**config.mk**
```make
export PLATFORM = ihp-sg13g2
export DESIGN_NAME = pc_fetch_sequencer
export DESIGN_NICKNAME = d
export VERILOG_FILES = /design/src/rtl/pc_fetch_sequencer.sv
export SDC_FILE = /design/constraint.sdc
export NUM_CORES = 1
export LEC_CHECK = 0
export BUFFER_PORTS_ARGS = -buffer_cell sg13g2_buf_2
export CAP_MARGIN = 20
export CORE_UTILIZATION = 54
export DETAILED_ROUTE_END_ITERATION = 8
export HOLD_SLACK_MARGIN = 0.05
export PLACE_DENSITY = 0.85
export REMOVE_ABC_BUFFERS = 1
export SYNTH_ARGS = -nofsm -noshare
export SYNTH_HDL_FRONTEND = slang
export SYNTH_SLANG_ARGS = --single-unit
```
**constraint.sdc**
```tcl
create_clock -name clk -period 1.85 [get_ports clk]
set_input_delay 0 -clock clk [delete_from_list [all_inputs] [get_ports clk]]
set_output_delay 0 -clock clk [all_outputs]
set_load 0.005 [all_outputs]
```
**src/rtl/pc_fetch_sequencer.sv**
```systemverilog
// Instruction-fetch sequencer: owns the PC, keeps one fetch outstanding, buffers the result for decode.
// Optional performance counters are enabled with `define PC_FETCH_SEQ_PERF_EN.
module pc_fetch_sequencer #(
  parameter logic [31:0] RESET_PC = 32'h0000_0000
) (
  input  logic        clk,
  input  logic        rst,
  input  logic        rdy_in,
  input  logic        special_pc_flag,
  input  logic [31:0] redirect_pc,
  output logic        fetch_req,
  output logic [31:0] fetch_addr,
  input  logic        fetch_done,
  input  logic [31:0] fetch_data,
  output logic        inst_valid,
  output logic [31:0] inst,
  output logic [31:0] inst_pc,
  input  logic        inst_ready
`ifdef PC_FETCH_SEQ_PERF_EN
  ,
  output logic [31:0] perf_inst_cnt,
  output logic [31:0] perf_squash_cnt
`endif
);

  typedef enum logic [1:0] {
    S_FETCH  = 2'd0,
    S_SQUASH = 2'd1,
    S_HOLD   = 2'd2
  } state_t;

  state_t      state;
  logic [31:0] pc;
  logic [31:0] pend;

  function automatic logic [31:0] align_target(input logic [31:0] t);
    return {t[31:2], 2'b00};
  endfunction

  assign fetch_addr = pc;

  always_ff @(posedge clk) begin
    if (rst) begin
      state      <= S_FETCH;
      pc         <= RESET_PC;
      pend       <= '0;
      fetch_req  <= 1'b1;
      inst_valid <= 1'b0;
      inst       <= '0;
      inst_pc    <= '0;
    end else if (rdy_in) begin
      unique case (state)
        S_FETCH: begin
          if (special_pc_flag && fetch_done) begin
            pc <= align_target(redirect_pc);
          end else if (special_pc_flag) begin
            // The memory side cannot cancel, so ride out the stale request.
            pend  <= align_target(redirect_pc);
            state <= S_SQUASH;
          end else if (fetch_done) begin
            inst       <= fetch_data;
            inst_pc    <= pc;
            pc         <= pc + 32'd4;
            state      <= S_HOLD;
            fetch_req  <= 1'b0;
            inst_valid <= 1'b1;
          end
        end
        S_SQUASH: begin
          if (special_pc_flag) pend <= align_target(redirect_pc);
          if (fetch_done) begin
            pc    <= special_pc_flag ? align_target(redirect_pc) : pend;
            state <= S_FETCH;
          end
        end
        S_HOLD: begin
          if (special_pc_flag) begin
            pc         <= align_target(redirect_pc);
            state      <= S_FETCH;
            fetch_req  <= 1'b1;
            inst_valid <= 1'b0;
          end else if (inst_ready) begin
            state      <= S_FETCH;
            fetch_req  <= 1'b1;
            inst_valid <= 1'b0;
          end
        end
        default: begin
          state      <= S_FETCH;
          fetch_req  <= 1'b1;
          inst_valid <= 1'b0;
        end
      endcase
    end
  end

`ifdef PC_FETCH_SEQ_PERF_EN
  logic squash_evt;

  always_comb begin
    squash_evt = 1'b0;
    unique case (state)
      S_FETCH:  squash_evt = special_pc_flag && fetch_done;
      S_SQUASH: squash_evt = fetch_done;
      S_HOLD:   squash_evt = special_pc_flag;
      default:  squash_evt = 1'b0;
    endcase
  end

  always_ff @(posedge clk) begin
    if (rst) begin
      perf_inst_cnt   <= '0;
      perf_squash_cnt <= '0;
    end else if (rdy_in) begin
      if (inst_valid && inst_ready) perf_inst_cnt <= perf_inst_cnt + 32'd1;
      if (squash_evt) perf_squash_cnt <= perf_squash_cnt + 32'd1;
    end
  end
`endif

endmodule

```
# Word level (Yosys, flattened, before mapping)
# Index checks and enable logic that the tools add are counted.
[totals]
elab_cells = 59
mem_bits_ro = 0
regBits = 132
latch_bits = 0
output_inout_bits = 98
mem_count = 0
in_bits = 70
ram_bits = 0
[op_classes]
bitwise_logic = 3
n_div = 0
reduce_logical = 9
addsub = 1
eq_ne = 11
n_mul = 0
shift = 0
n_lt_le_gt_ge = 0
n_mux = 28
[op_table]
columns = ["op", "count"]
rows = [
  ["two-way mux 32 bit", 7],
  ["one-hot mux 32 bit (3 select lines)", 1],
  ["one-hot mux 32 bit (2 select lines)", 1],
  ["adder 32 x 3 -> 32 bit (second input constant)", 1],
  ["two-way mux 2 bit", 6],
  ["inequality test 3 bit (second input constant)", 4],
  ["AND reduction 6 bit", 2],
  ["two-way mux 1 bit", 10],
  ["inequality test 2 bit (second input constant)", 5],
  ["AND reduction 5 bit", 2],
  ["one-hot mux 1 bit (3 select lines)", 2],
  ["one-hot mux 2 bit (3 select lines)", 1],
  ["inverter 1 bit", 3],
  ["AND reduction 3 bit", 1],
  ["nonzero test 3 bit", 1],
  ["equality test 2 x 1 -> 1 bit (second input constant)", 1],
  ["equality test 2 bit (second input constant)", 1],
  ["zero test 2 bit", 1],
  ["nonzero test 2 bit", 1],
  ["logical AND 1 bit", 1],
]

# Logic depth before layout (Yosys ltp)
# Gate-level depths: netlist of run 1.
[logic_depth]
depth_word = 5
mapped_depth = 9
ltp_nobuf = 5

# Least setup slack after synthesis of run 1
# Ideal clock, no wire load.
[synth_path]
path_kind = "reg-to-reg"
from = "register pc[3], in the netlist fetch_addr[3]"
to = "register pc[23], in the netlist fetch_addr[23]"
path_slack_ns = 0.546
synth_period_minus_slack_ns = 1.304
stages_incl_launch_ff = 9
required_ns = 1.723
arrival_time_ns = 1.177
path_buffers = 3
setup_ns = 0.127
path_cell_list = "dfrbpq_1 > buf_8 > nand4_1 > buf_4 > or4_1 > buf_1 > nor3_1 > mux2_1 > o21ai_1"
[synth_via]
elab_chain_len = 5
[synth_lines]
columns = ["element", "line_no", "text"]
rows = [
  ["start, declared", "33", "logic [31:0] pc;"],
  ["start signal, assigned", "55", "pc <= align_target(redirect_pc);"],
  ["start signal, assigned", "63", "pc <= pc + 32'd4;"],
  ["start signal, assigned", "72", "pc <= special_pc_flag ? align_target(redirect_pc) : pend;"],
  ["adder 32 x 3 -> 32 bit", "63", ""],
  ["two-way mux 32 bit", "60", "end else if (fetch_done) begin"],
  ["two-way mux 32 bit", "56", "end else if (special_pc_flag) begin"],
  ["two-way mux 32 bit", "54", "if (special_pc_flag && fetch_done) begin"],
  ["one-hot mux 32 bit (3 select lines)", "52", "unique case (state)"],
]
# No other way between the ends. The select of a mux whose other input is x is not followed.
# A chain may end at the register's enable or synchronous reset.

# Worst setup path in the final report of run 1
[layout_path]
from = "register state[0]"
to = "register pend[24]"
[layout_via]
elab_chain_len = 3
elab_cells_between_ends = 6
classes_between = "2 x eq/ne; 1 x mux; 3 x reduce/logical"
[layout_lines]
columns = ["element", "line_no", "text"]
rows = [
  ["start, declared", "32", "state_t state;"],
  ["start signal, assigned", "44", "state <= S_FETCH;"],
  ["start signal, assigned", "59", "state <= S_SQUASH;"],
  ["start signal, assigned", "64", "state <= S_HOLD;"],
  ["equality test 2 x 1 -> 1 bit or zero test 2 bit (tied branches)", "52", ""],
  ["nonzero test 2 bit (no source line) or inequality test 2 bit (tied branches)", "--", ""],
  ["AND reduction 3 bit (no source line)", "--", ""],
  ["end signal, assigned", "58", "pend <= align_target(redirect_pc);"],
  ["end signal, assigned", "70", "if (special_pc_flag) pend <= align_target(redirect_pc);"],
  ["end, declared", "34", "logic [31:0] pend;"],
]
# Parallel ways exist; a longest one is shown, timed or not.

==> results.md, run 1 <==
- CP Launch Type: flop
- Fraction of layout cells with a size suffix above 1: 19.1%
- Status: complete, but fails checks
- Hold_sp: special_pc_flag
- # port buffers: 165
- Max cap viols: 0
- Flops & latches, synth: 132
- Worst Path Max Fanout: 7
- Routed wire length: 31.1 mm
- N_diodes: 0
- Total gr overflow: 0
- First-pass GRT wire length: 47.9 mm
- Clock root buffer: buf_8
- Drc violations: 0
- Antenna Nets Post-Route: 0
- Initial core utilization: 55.4%
- Worst slew pin tran: 0.533 ns
- P_leak: 0.433 uW
- R2r endpoint: pend[24]$_SDFFE_PP0P_
- Hold path depth: 6
- Synthesized area: 0.0123 mm^2
- Worst Setup Slack, final: 0.184 ns
- Fin util: 79.0%
- Post-DR wirelength/cell: 25.7 um
- Total track usage: 12.0%
- HPWL after DPL: 21.5 mm
- Pre-CTS WS: 0.287 ns
- Period minus WS final: 1.67 ns
- Final period util: 90.0%
- Slew Limit Headroom: 78.7%
- Most frequent cells in the layout: 223 x nand2_1, 172 x buf_2, 132 x dfrbpq_1, 132 x tiehi, 121 x a21oi_1
- Clock Pin Slew Worst Setup and Hold Paths: 0.03 ns
- Final Hold Fails: 0
- CTS resizes: 0
- Flop-to-flop setup slack: 0.18 ns
- Vias in the first global route: 7,070
- Crit Path Class: flop to flop
- Worst Setup End Kind: flop
- Layout filler cell count: 884
- Warnings, synthesis: 1
- I/O pin cnt: 168
- Cell count of the worst reg-to-reg path: 8
- Slew Viols, Final: 0
- Die span in y: 186 um
- Hold Path Class: primary input to flop
- Initial DRT Pass Iterations: 5
- Post-CTS Setup Bufs: 0
- Required time of the critical path: 2.09 ns
- Clk Latency, worst-skew pair: 0.36 ns
- Failing checks: max-fanout violations
- Setup violators final: 0
- RD Place Congestion: 0.495
- CTS sink count: 132
- CTS HTree Levels: 5
- Largest net degree at the start of global routing: 17
- Core area: 0.0221 mm^2
- Total die area: 0.0345 mm^2
- Max IR drop VDD: 20.0 mV
- Tap Cells: 0
- Synth cell types: 32
- Area Overhead vs Synth: 42.6%
- Most common cell after layout, fill and taps aside: nand2_1
- Worst Skew: 0.00440 ns
- Sequential area share after synthesis: 52.7%
- Antenna violations before repair: 0
- Final #Nets: 1,282
- CTS Buf Count: 49
- Worst Hold End: pend[27]$_SDFFE_PP0P_
- Mapped Cells: 779
- Total number of vias: 7,051
- Maximum clock path buffer count: 3
- Area of the multi-input gates: 0.00506 mm^2
- Reg2reg start: state[0]$_SDFFE_PP0P_
- FP Rows: 39
- Iter 0 DRT Violations: 478
- Worst endpoint data arrival time: 1.91 ns
- Pins over their fanout limit: 1
- Register area: 0.00647 mm^2
- Post-Syn Area per Cell: 15.8 um^2
- Via-per-instance ratio: 5.81
- Cell Pwr Density: 471 mW/mm^2
- Die width: 186 um
- Max Clk Rate: 600 MHz
- CTS tree: built
- RSZ-0062 raised after global routing: no
[where the power goes]
| part | switching (uW) | internal, uW | total (uW) |
|---|---|---|---|
| Clock | 1050 | 2560 | 3610 |
| Sequential | 57.5 | 3990 | 4040 |
| Combinational | 316 | 270 | 587 |
| Total | 1420 | 6820 | 8240 |
[area by class of cell]
class | count | share of cell area [%]
tie | 132 | 5.47
multi-input combinational | 556 | 28.9
inverter | 17 | 0.529
sequential | 132 | 36.9
clock inverter | 4 | 0.124
timing repair buffer | 324 | 19.4
clock buffer | 49 | 8.59
[through the flow]
| stage | cell area [um^2] | total power (uW) | hold slack (ns) | cells | TNS, ns |
|---|---|---|---|---|---|
| after floorplan | 12600 | 4280 | 0.0527 | 837 | -15.79 |
| after global placement | 14900 | 4530 | 0.170 | 1092 | 0 |
| after CTS | 17500 | 8230 | 0.0750 | 1214 | 0 |
| after global routing | 17500 | 8460 | 0.105 | 1214 | 0 |
| after detailed placement | 14900 | 4540 | 0.174 | 1092 | 0 |
| final | 17500 | 8240 | 0.101 | 1214 | 0 |
[flip-flops by register name (all words and copies together), names as in the netlist]
signal	cells
inst_valid	1
state	2
fetch_addr	32
inst	32
fetch_req	1
inst_pc	32
pend	32
[cell families after synthesis]
kind of cell	after synthesis	synth area share, %
multiplexers	8	1.18
flip-flops	132	52.7
AO/OA/AOI/OAI	214	17.7
AND/OR/NAND/NOR	331	22.0
buffers and inverters	90	6.02
other	1	0.0591
XOR/XNOR	3	0.355
[synth_stat cells (all sizes together)]
cell,instances,area (um^2)
a21oi,121,1100
or2,4,36.3
a221oi,30,435
a21o,14,178
nor3,9,81.6
nand2,223,1620
and3,2,25.4
nor2,14,105
xor2,2,29.0
nand3b,6,76.2
o21ai,38,345
dfrbpq,132,6470
inv,17,92.5
mux2,8,145
a22oi,11,119
buf,73,646
nand3,9,81.6
nor2b,10,90.7
xnor2,1,14.5
and4,2,29.0
nand2b,10,90.7
or4,2,29.0
or3,2,25.4
tiehi,1,7.26
nand4,16,174
nor4,12,142
and2,10,90.7
[worst max-delay path by stage]
stage,start,to,slack [ns],depth (start not counted)
floorplan,state[1]$_SDFFE_PP0P_,fetch_addr[29]$_SDFFE_PP0P_,-0.43,5
global placement,fetch_addr[3]$_SDFFE_PP0P_,fetch_addr[26]$_SDFFE_PP0P_,0.32,6
detailed placement,fetch_addr[4]$_SDFFE_PP0P_,fetch_addr[26]$_SDFFE_PP0P_,0.29,6
CTS,state[0]$_SDFFE_PP0P_,pend[24]$_SDFFE_PP0P_,0.24,8
global route,state[0]$_SDFFE_PP0P_,pend[24]$_SDFFE_PP0P_,0.08,8
finish,state[0]$_SDFFE_PP0P_,pend[24]$_SDFFE_PP0P_,0.18,8
[metal layers]
metal   part of all wire (%)  GRT usage (%)  wire length (um)  up-vias
Metal1                     -              -                 -     3532
Metal2                    52           30.6             16100     3231
Metal3                    43           18.5             13500      276
Metal4                   4.8          0.313              1510       12
Metal5                  0.15              0                47        -
[critical path, stage by stage (launching register included)]
cell           delay (ns)
dfrbpq_1             0.25
buf_1                0.15
nor2_1               0.07
nor3_1               0.12
buf_1                0.19
buf_1                0.22
nand2_1              0.09
a21oi_1              0.08
dlygate4sd3_1        0.39
[repair_timing]
item	CTS	global route
hold buffers	69	0
hold endpoints to repair	102	0
endpoints found under the setup margin	0	0
No activity file was read; power rests on OpenSTA's default activity.
==> inputs of run 2 (changes only) <==
- CORE_UTILIZATION: 54 -> 40
- PLACE_DENSITY: 0.85 -> 0.67
==> results.md, run 2 (synthesis gave the netlist of run 1 again) <==
- Status: complete, but fails checks
- Failing checks: max-fanout violations
- Area Overhead vs Synth: 43.1%
- Clk pwr share: 43.9% (about the same)
- Most frequent cells in the layout: 223 x nand2_1, 173 x buf_2, 132 x dfrbpq_1, 132 x tiehi, 121 x a21oi_1
- Register area: 0.00647 mm^2 (unchanged)
- Worst Setup End Kind: flop
- Total gr overflow: 0 (unchanged)
- Worst Setup Slack, final: 0.193 ns (+0.00907 ns)
- Clock root buffer: buf_8
- Antenna violations before repair: 0 (unchanged)
- Period minus WS final: 1.66 ns (-0.00907 ns)
- N_diodes: 0 (unchanged)
- Final #Nets: 1,293 (+0.86%)
- Total number of vias: 6,698 (-5.0%)
- I/O pin cnt: 168 (unchanged)
- CTS resizes: 0 (unchanged)
- Slew Limit Headroom: 86.8% (+8.0 points)
- CTS sink count: 132 (unchanged)
- Layout filler cell count: 1,587 (+80%)
- P_sw: 1420 uW (about the same)
- Vias in the first global route: 7,052 (-0.25%)
- Max Clk Rate: 604 MHz (+0.55%)
- HPWL after DPL: 22.9 mm (+6.8%)
- Int Pwr: 6820 uW (about the same)
- Total die area: 0.0442 mm^2 (+28%)
- Most common cell after layout, fill and taps aside: nand2_1
- Worst Setup SP: state[0]$_SDFFE_PP0P_
- Crit Path Class: flop to flop
- Hold_sp: fetch_done
- Fraction of layout cells with a size suffix above 1: 18.4% (-0.66 points)
- Initial DRT Pass Iterations: 4 (-1)
- P_leak: 0.877 uW (+100%)
- CP Launch Type: flop
- Total track usage: 9.18% (-2.9 points)
- RD Place Congestion: 0.547 (+11%)
- Final Hold Fails: 0 (unchanged)
- Max IR drop VDD: 10.1 mV (-50%)
- Cell Pwr Density: 469 mW/mm^2 (-0.35%)
- Worst slew pin tran: 0.331 ns (-0.202 ns)
- CTS tree: built
- Area of the multi-input gates: 0.00506 mm^2 (unchanged)
- Final period util: 89.5% (-0.49 points)
- Initial core utilization: 41.3% (-14 points)
- Drc violations: 0 (unchanged)
- Slowest-stage cell, CP: dlygate4sd3_1
- Required time of the critical path: 2.10 ns (about the same)
- # port buffers: 165 (unchanged)
- Antenna Nets Post-Route: 0 (unchanged)
- Clock Pin Slew Worst Setup and Hold Paths: 0.02 ns (about the same)
- Maximum clock path buffer count: 3 (unchanged)
- Worst endpoint data arrival time: 1.90 ns (about the same)
- Placed Instances: 1,097 (+0.46%)
- Max cap viols: 0 (unchanged)
- Iter 0 DRT Violations: 345 (-28%)
- Clk Latency, worst-skew pair: 0.37 ns (about the same)
- Core area: 0.0297 mm^2 (+34%)
- Largest net degree at the start of global routing: 17 (unchanged)
- FP Rows: 45 (+15%)
- Setup violators final: 0 (unchanged)
- Power, Total: 8240 uW (about the same)
- Flop pwr share: 49.0% (about the same)
- Worst Skew: 0.00330 ns (-0.00110 ns)
- CTS HTree Levels: 5 (unchanged)
- RSZ-0062 raised after global routing: no
- Crit-path cells: buf_1, nor2_1, nor3_1, buf_1, buf_1, nand2_1, a21oi_1, dlygate4sd3_1
- Slew Viols, Final: 0 (unchanged)
- Routed wire length: 30.6 mm (-1.8%)
- Tap Cells: 0 (unchanged)
- Post-DR wirelength/cell: 25.0 um (-2.7%)
- CTS Buf Count: 49 (unchanged)
- CP most frequent cell: buf_1
- Combinational share of power: 7.0% (about the same)
- Sw frac: 17.3% (about the same)
- Pre-CTS WS: 0.269 ns (-0.0182 ns)
- Die span in y: 210 um (+13%)
- Pins over their fanout limit: 1 (unchanged)
- Via-per-instance ratio: 5.47 (-5.9%)
- Post-CTS Setup Bufs: 0 (unchanged)
- Fin util: 59.1% (-20 points)
- Reg2reg start: state[0]$_SDFFE_PP0P_
- First-pass GRT wire length: 47.0 mm (-2.0%)
- Hold Path Class: primary input to flop
- CP peak stage delay: 0.38 ns (about the same)
- Worst Path Max Fanout: 8 (+1)
- Non-filler cells, final: 1,225 (+0.91%)
- Die width: 210 um (+13%)
==> run 2: area by class of cell <==
| class | instances | share of cell area, % |
|---|---|---|
| multi-input combinational | 556 | 28.8 |
| tie | 132 | 5.46 |
| timing repair buffer | 335 | 19.7 |
| sequential | 132 | 36.8 |
| clock buffer | 49 | 8.56 |
| inverter | 17 | 0.527 |
| clock inverter | 4 | 0.124 |
==> run 2: timing repair <==
item / 4_1_cts / 5_1_grt
hold buffers: 75 / 0
endpoints found under the setup margin: 0 / 0
endpoints found under the hold margin: 101 / 0
==> run 2: worst max-delay path, delay by kind of cell, from the launching register on <==
kind | cells | cell delay (ns)
and+or+nand+nor | 3 | 0.29
buffers and inverters | 4 | 0.94
AOI/OAI and AO/OA | 1 | 0.07
DFF | 1 | 0.23
==> run 2: final timing paths <==
kind | to | slack (ns) | depth (start not counted)
worst max-delay path | pend[6]$_SDFFE_PP0P_ | 0.19 | 8
worst max register to register | pend[6]$_SDFFE_PP0P_ | 0.19 | 8
worst min-delay path | fetch_addr[21]$_SDFFE_PP0P_ | 0.09 | 5
worst min register to register | pend[1]$_SDFFE_PP0P_ | 0.27 | 1
==> run 2: power by group through the flow <==
stage	logic [uW]	registers, uW	clock network (uW)
6_report	581	4040	3620
2_1_floorplan	215	4060	0
5_1_grt	641	4050	3800
3_3_place_gp	475	4070	0
4_1_cts	575	4040	3650
3_5_place_dp	477	4070	0
==> run 2: through the flow <==
step,TNS [ns],hold slack [ns],area (um^2)
floorplan,-15.79,0.0527,12600
global placement,0,0.170,14800
detailed placement,0,0.176,14800
CTS,0,0.0591,17600
global route,0,0.0839,17600
finish,0,0.0860,17600
==> run 2: layer usage <==
metal	GRT usage, %	vias up	routed length, um
Metal1	-	3550	-
Metal2	22.0	3031	15600
Metal3	15.2	117	14300
Metal4	0.140	0	671
Metal5	0	-	0
==> inputs of run 3 (changes only) <==
- CTS_BUF_LIST: unset -> sg13g2_buf_16
==> results.md, run 3 (synthesis gave the netlist of run 1 again) <==
- Cell Pwr Density: 536 mW/mm^2 (+14%)
- FP Rows: 45 (unchanged)
- R2r endpoint: pend[25]$_SDFFE_PP0P_
- Routed wire length: 31.0 mm (+1.5%)
- HPWL after DPL: 22.9 mm (unchanged)
- Setup violators final: 0 (unchanged)
- Slew Limit Headroom: 86.1% (-0.65 points)
- Period minus WS final: 1.67 ns (+0.0147 ns)
- Total track usage: 9.29% (+0.11 points)
- Hold_sp: redirect_pc[29]
- Area Overhead vs Synth: 48.2%
- Register area: 0.00647 mm^2 (unchanged)
- Antenna Nets Post-Route: 0 (unchanged)
- Via-per-instance ratio: 5.52 (+0.99%)
- Cell count of the worst reg-to-reg path: 8 (unchanged)
- Reg2reg start: state[0]$_SDFFE_PP0P_
- Max IR drop VDD: 20.2 mV (+100%)
- Pins over their fanout limit: 1 (unchanged)
- Clock root buffer: buf_16
- Non-filler cells, final: 1,219 (-0.49%)
- DP Area: 0.0148 mm^2 (unchanged)
- Worst Skew: 0.0230 ns (+0.0197 ns)
- Antenna violations before repair: 0 (unchanged)
- Drc violations: 0 (unchanged)
- Max cap viols: 0 (unchanged)
- Fraction of layout cells with a size suffix above 1: 18.5% (+0.091 points)
- Post-DR wirelength/cell: 25.5 um (+2.0%)
- Setup TNS: 0 ns (unchanged)
- Area of the multi-input gates: 0.00506 mm^2 (unchanged)
- CTS sink count: 132 (unchanged)
- # port buffers: 165 (unchanged)
- Max Clk Rate: 598 MHz (-0.88%)
- N_diodes: 0 (unchanged)
- CP Launch Type: flop
- Clk Latency, worst-skew pair: 0.30 ns (-0.07 ns)
- RD Place Congestion: 0.547 (unchanged)
- Die span in y: 210 um (unchanged)
- Most frequent cells in the layout: 223 x nand2_1, 173 x buf_2, 132 x dfrbpq_1, 132 x tiehi, 121 x a21oi_1
- Largest net degree at the start of global routing: 17 (unchanged)
- Hold path depth: 5 (unchanged)
- Worst slew pin tran: 0.348 ns (+0.0162 ns)
- Worst Hold End: fetch_addr[29]$_SDFFE_PP0P_
- Placed Instances: 1,097 (unchanged)
- P_leak: 0.863 uW (-1.6%)
- CTS Buf Count: 49 (unchanged)
- Maximum clock path buffer count: 3 (unchanged)
- Iter 0 DRT Violations: 314 (-9.0%)
- Clock Pin Slew Worst Setup and Hold Paths: 0.02 ns (about the same)
- Final Hold Fails: 0 (unchanged)
- Fin util: 61.2% (+2.1 points)
- Total gr overflow: 0 (unchanged)
- First-pass GRT wire length: 47.4 mm (+0.95%)
- Flop-to-flop setup slack: 0.18 ns (about the same)
- RSZ-0062 raised after global routing: no
- Final Cell Area: 0.0182 mm^2 (+3.5%)
- Worst Setup Slack, final: 0.179 ns (-0.0147 ns)
- Initial core utilization: 41.3% (unchanged)
- Core area: 0.0297 mm^2 (unchanged)
- Final #Nets: 1,287 (-0.46%)
- Initial DRT Pass Iterations: 4 (unchanged)
- Crit Path Class: flop to flop
- Post-CTS Setup Bufs: 0 (unchanged)
- Total number of vias: 6,731 (+0.49%)
- Worst Setup End Kind: flop
- Tap Cells: 0 (unchanged)
- Total die area: 0.0442 mm^2 (unchanged)
- Worst Path Max Fanout: 6 (-2)
- CTS HTree Levels: 5 (unchanged)
- Worst endpoint data arrival time: 1.83 ns (-0.07 ns)
- Hold Path Class: primary input to flop
- Required time of the critical path: 2.00 ns (-0.10 ns)
- I/O pin cnt: 168 (unchanged)
- Slew Viols, Final: 0 (unchanged)
- Failing checks: max-fanout violations
- Layout filler cell count: 1,511 (-4.8%)
- Status: complete, but fails checks
- Die width: 210 um (unchanged)
- Pre-CTS WS: 0.269 ns (unchanged)
- Final period util: 90.3% (+0.80 points)
- Most common cell after layout, fill and taps aside: nand2_1
- Vias in the first global route: 7,030 (-0.31%)
- CTS tree: built
-- run 3: changes by cell type in the layout (fill, tap and decap cells not counted) --
| cell | delta |
|---|---|
| buf_16 | +33 |
| buf_8 | -33 |
| dlygate4sd3_1 | -6 |
-- run 3: cell type report --
class / instances / share of cell area, %
Sequential cell: 132 / 35.6
Multi-Input combinational cell: 556 / 27.8
Timing Repair Buffer: 329 / 18.5
Clock buffer: 49 / 12.2
Tie cell: 132 / 5.27
Inverter: 17 / 0.509
Clock inverter: 4 / 0.120
-- run 3: how the worst max path moves through the flow --
stage,start,endpoint,slack (ns),cells after the start
final,state[0]$_SDFFE_PP0P_,pend[25]$_SDFFE_PP0P_,0.18,8
after global routing,state[0]$_SDFFE_PP0P_,pend[25]$_SDFFE_PP0P_,0.08,8
after CTS,state[0]$_SDFFE_PP0P_,pend[28]$_SDFFE_PP0P_,0.26,8
after detailed placement,fetch_addr[4]$_SDFFE_PP0P_,fetch_addr[23]$_SDFFE_PP0P_,0.27,6
after global placement,fetch_addr[5]$_SDFFE_PP0P_,fetch_addr[23]$_SDFFE_PP0P_,0.30,6
after floorplan,state[1]$_SDFFE_PP0P_,fetch_addr[29]$_SDFFE_PP0P_,-0.43,5
-- run 3: layer usage --
metal,vias to the layer above,routed length [um],track usage [%]
Metal1,3548,-,-
Metal2,3060,16100,22.7
Metal3,123,14200,15.2
Metal4,0,748,0.140
Metal5,-,0,0
-- run 3: through the flow --
step	power [uW]	hold WS [ns]
6_report	9740	0.101
5_1_grt	9990	0.0608
4_1_cts	9770	0.0915
3_5_place_dp	4550	0.176
3_3_place_gp	4540	0.170
2_1_floorplan	4280	0.0527
-- run 3: power by group --
part	internal, uW	total, uW	switching, uW
clock network	3830	5120	1280
logic	263	577	314
registers	3990	4050	53.8
-- run 3: what timing repair did --
item / in CTS / in global routing
gates resized for setup: 0 / 0
hold buffers: 69 / 0
endpoints found under the hold margin: 96 / 0
-- run 3: critical path: stages, from the launching register on --
cell           delay, ns
dfrbpq_1            0.23
buf_1               0.14
nor2_1              0.06
nor3_1              0.14
buf_1               0.20
buf_1               0.19
nand2_1             0.09
a21oi_1             0.10
dlygate4sd3_1       0.40
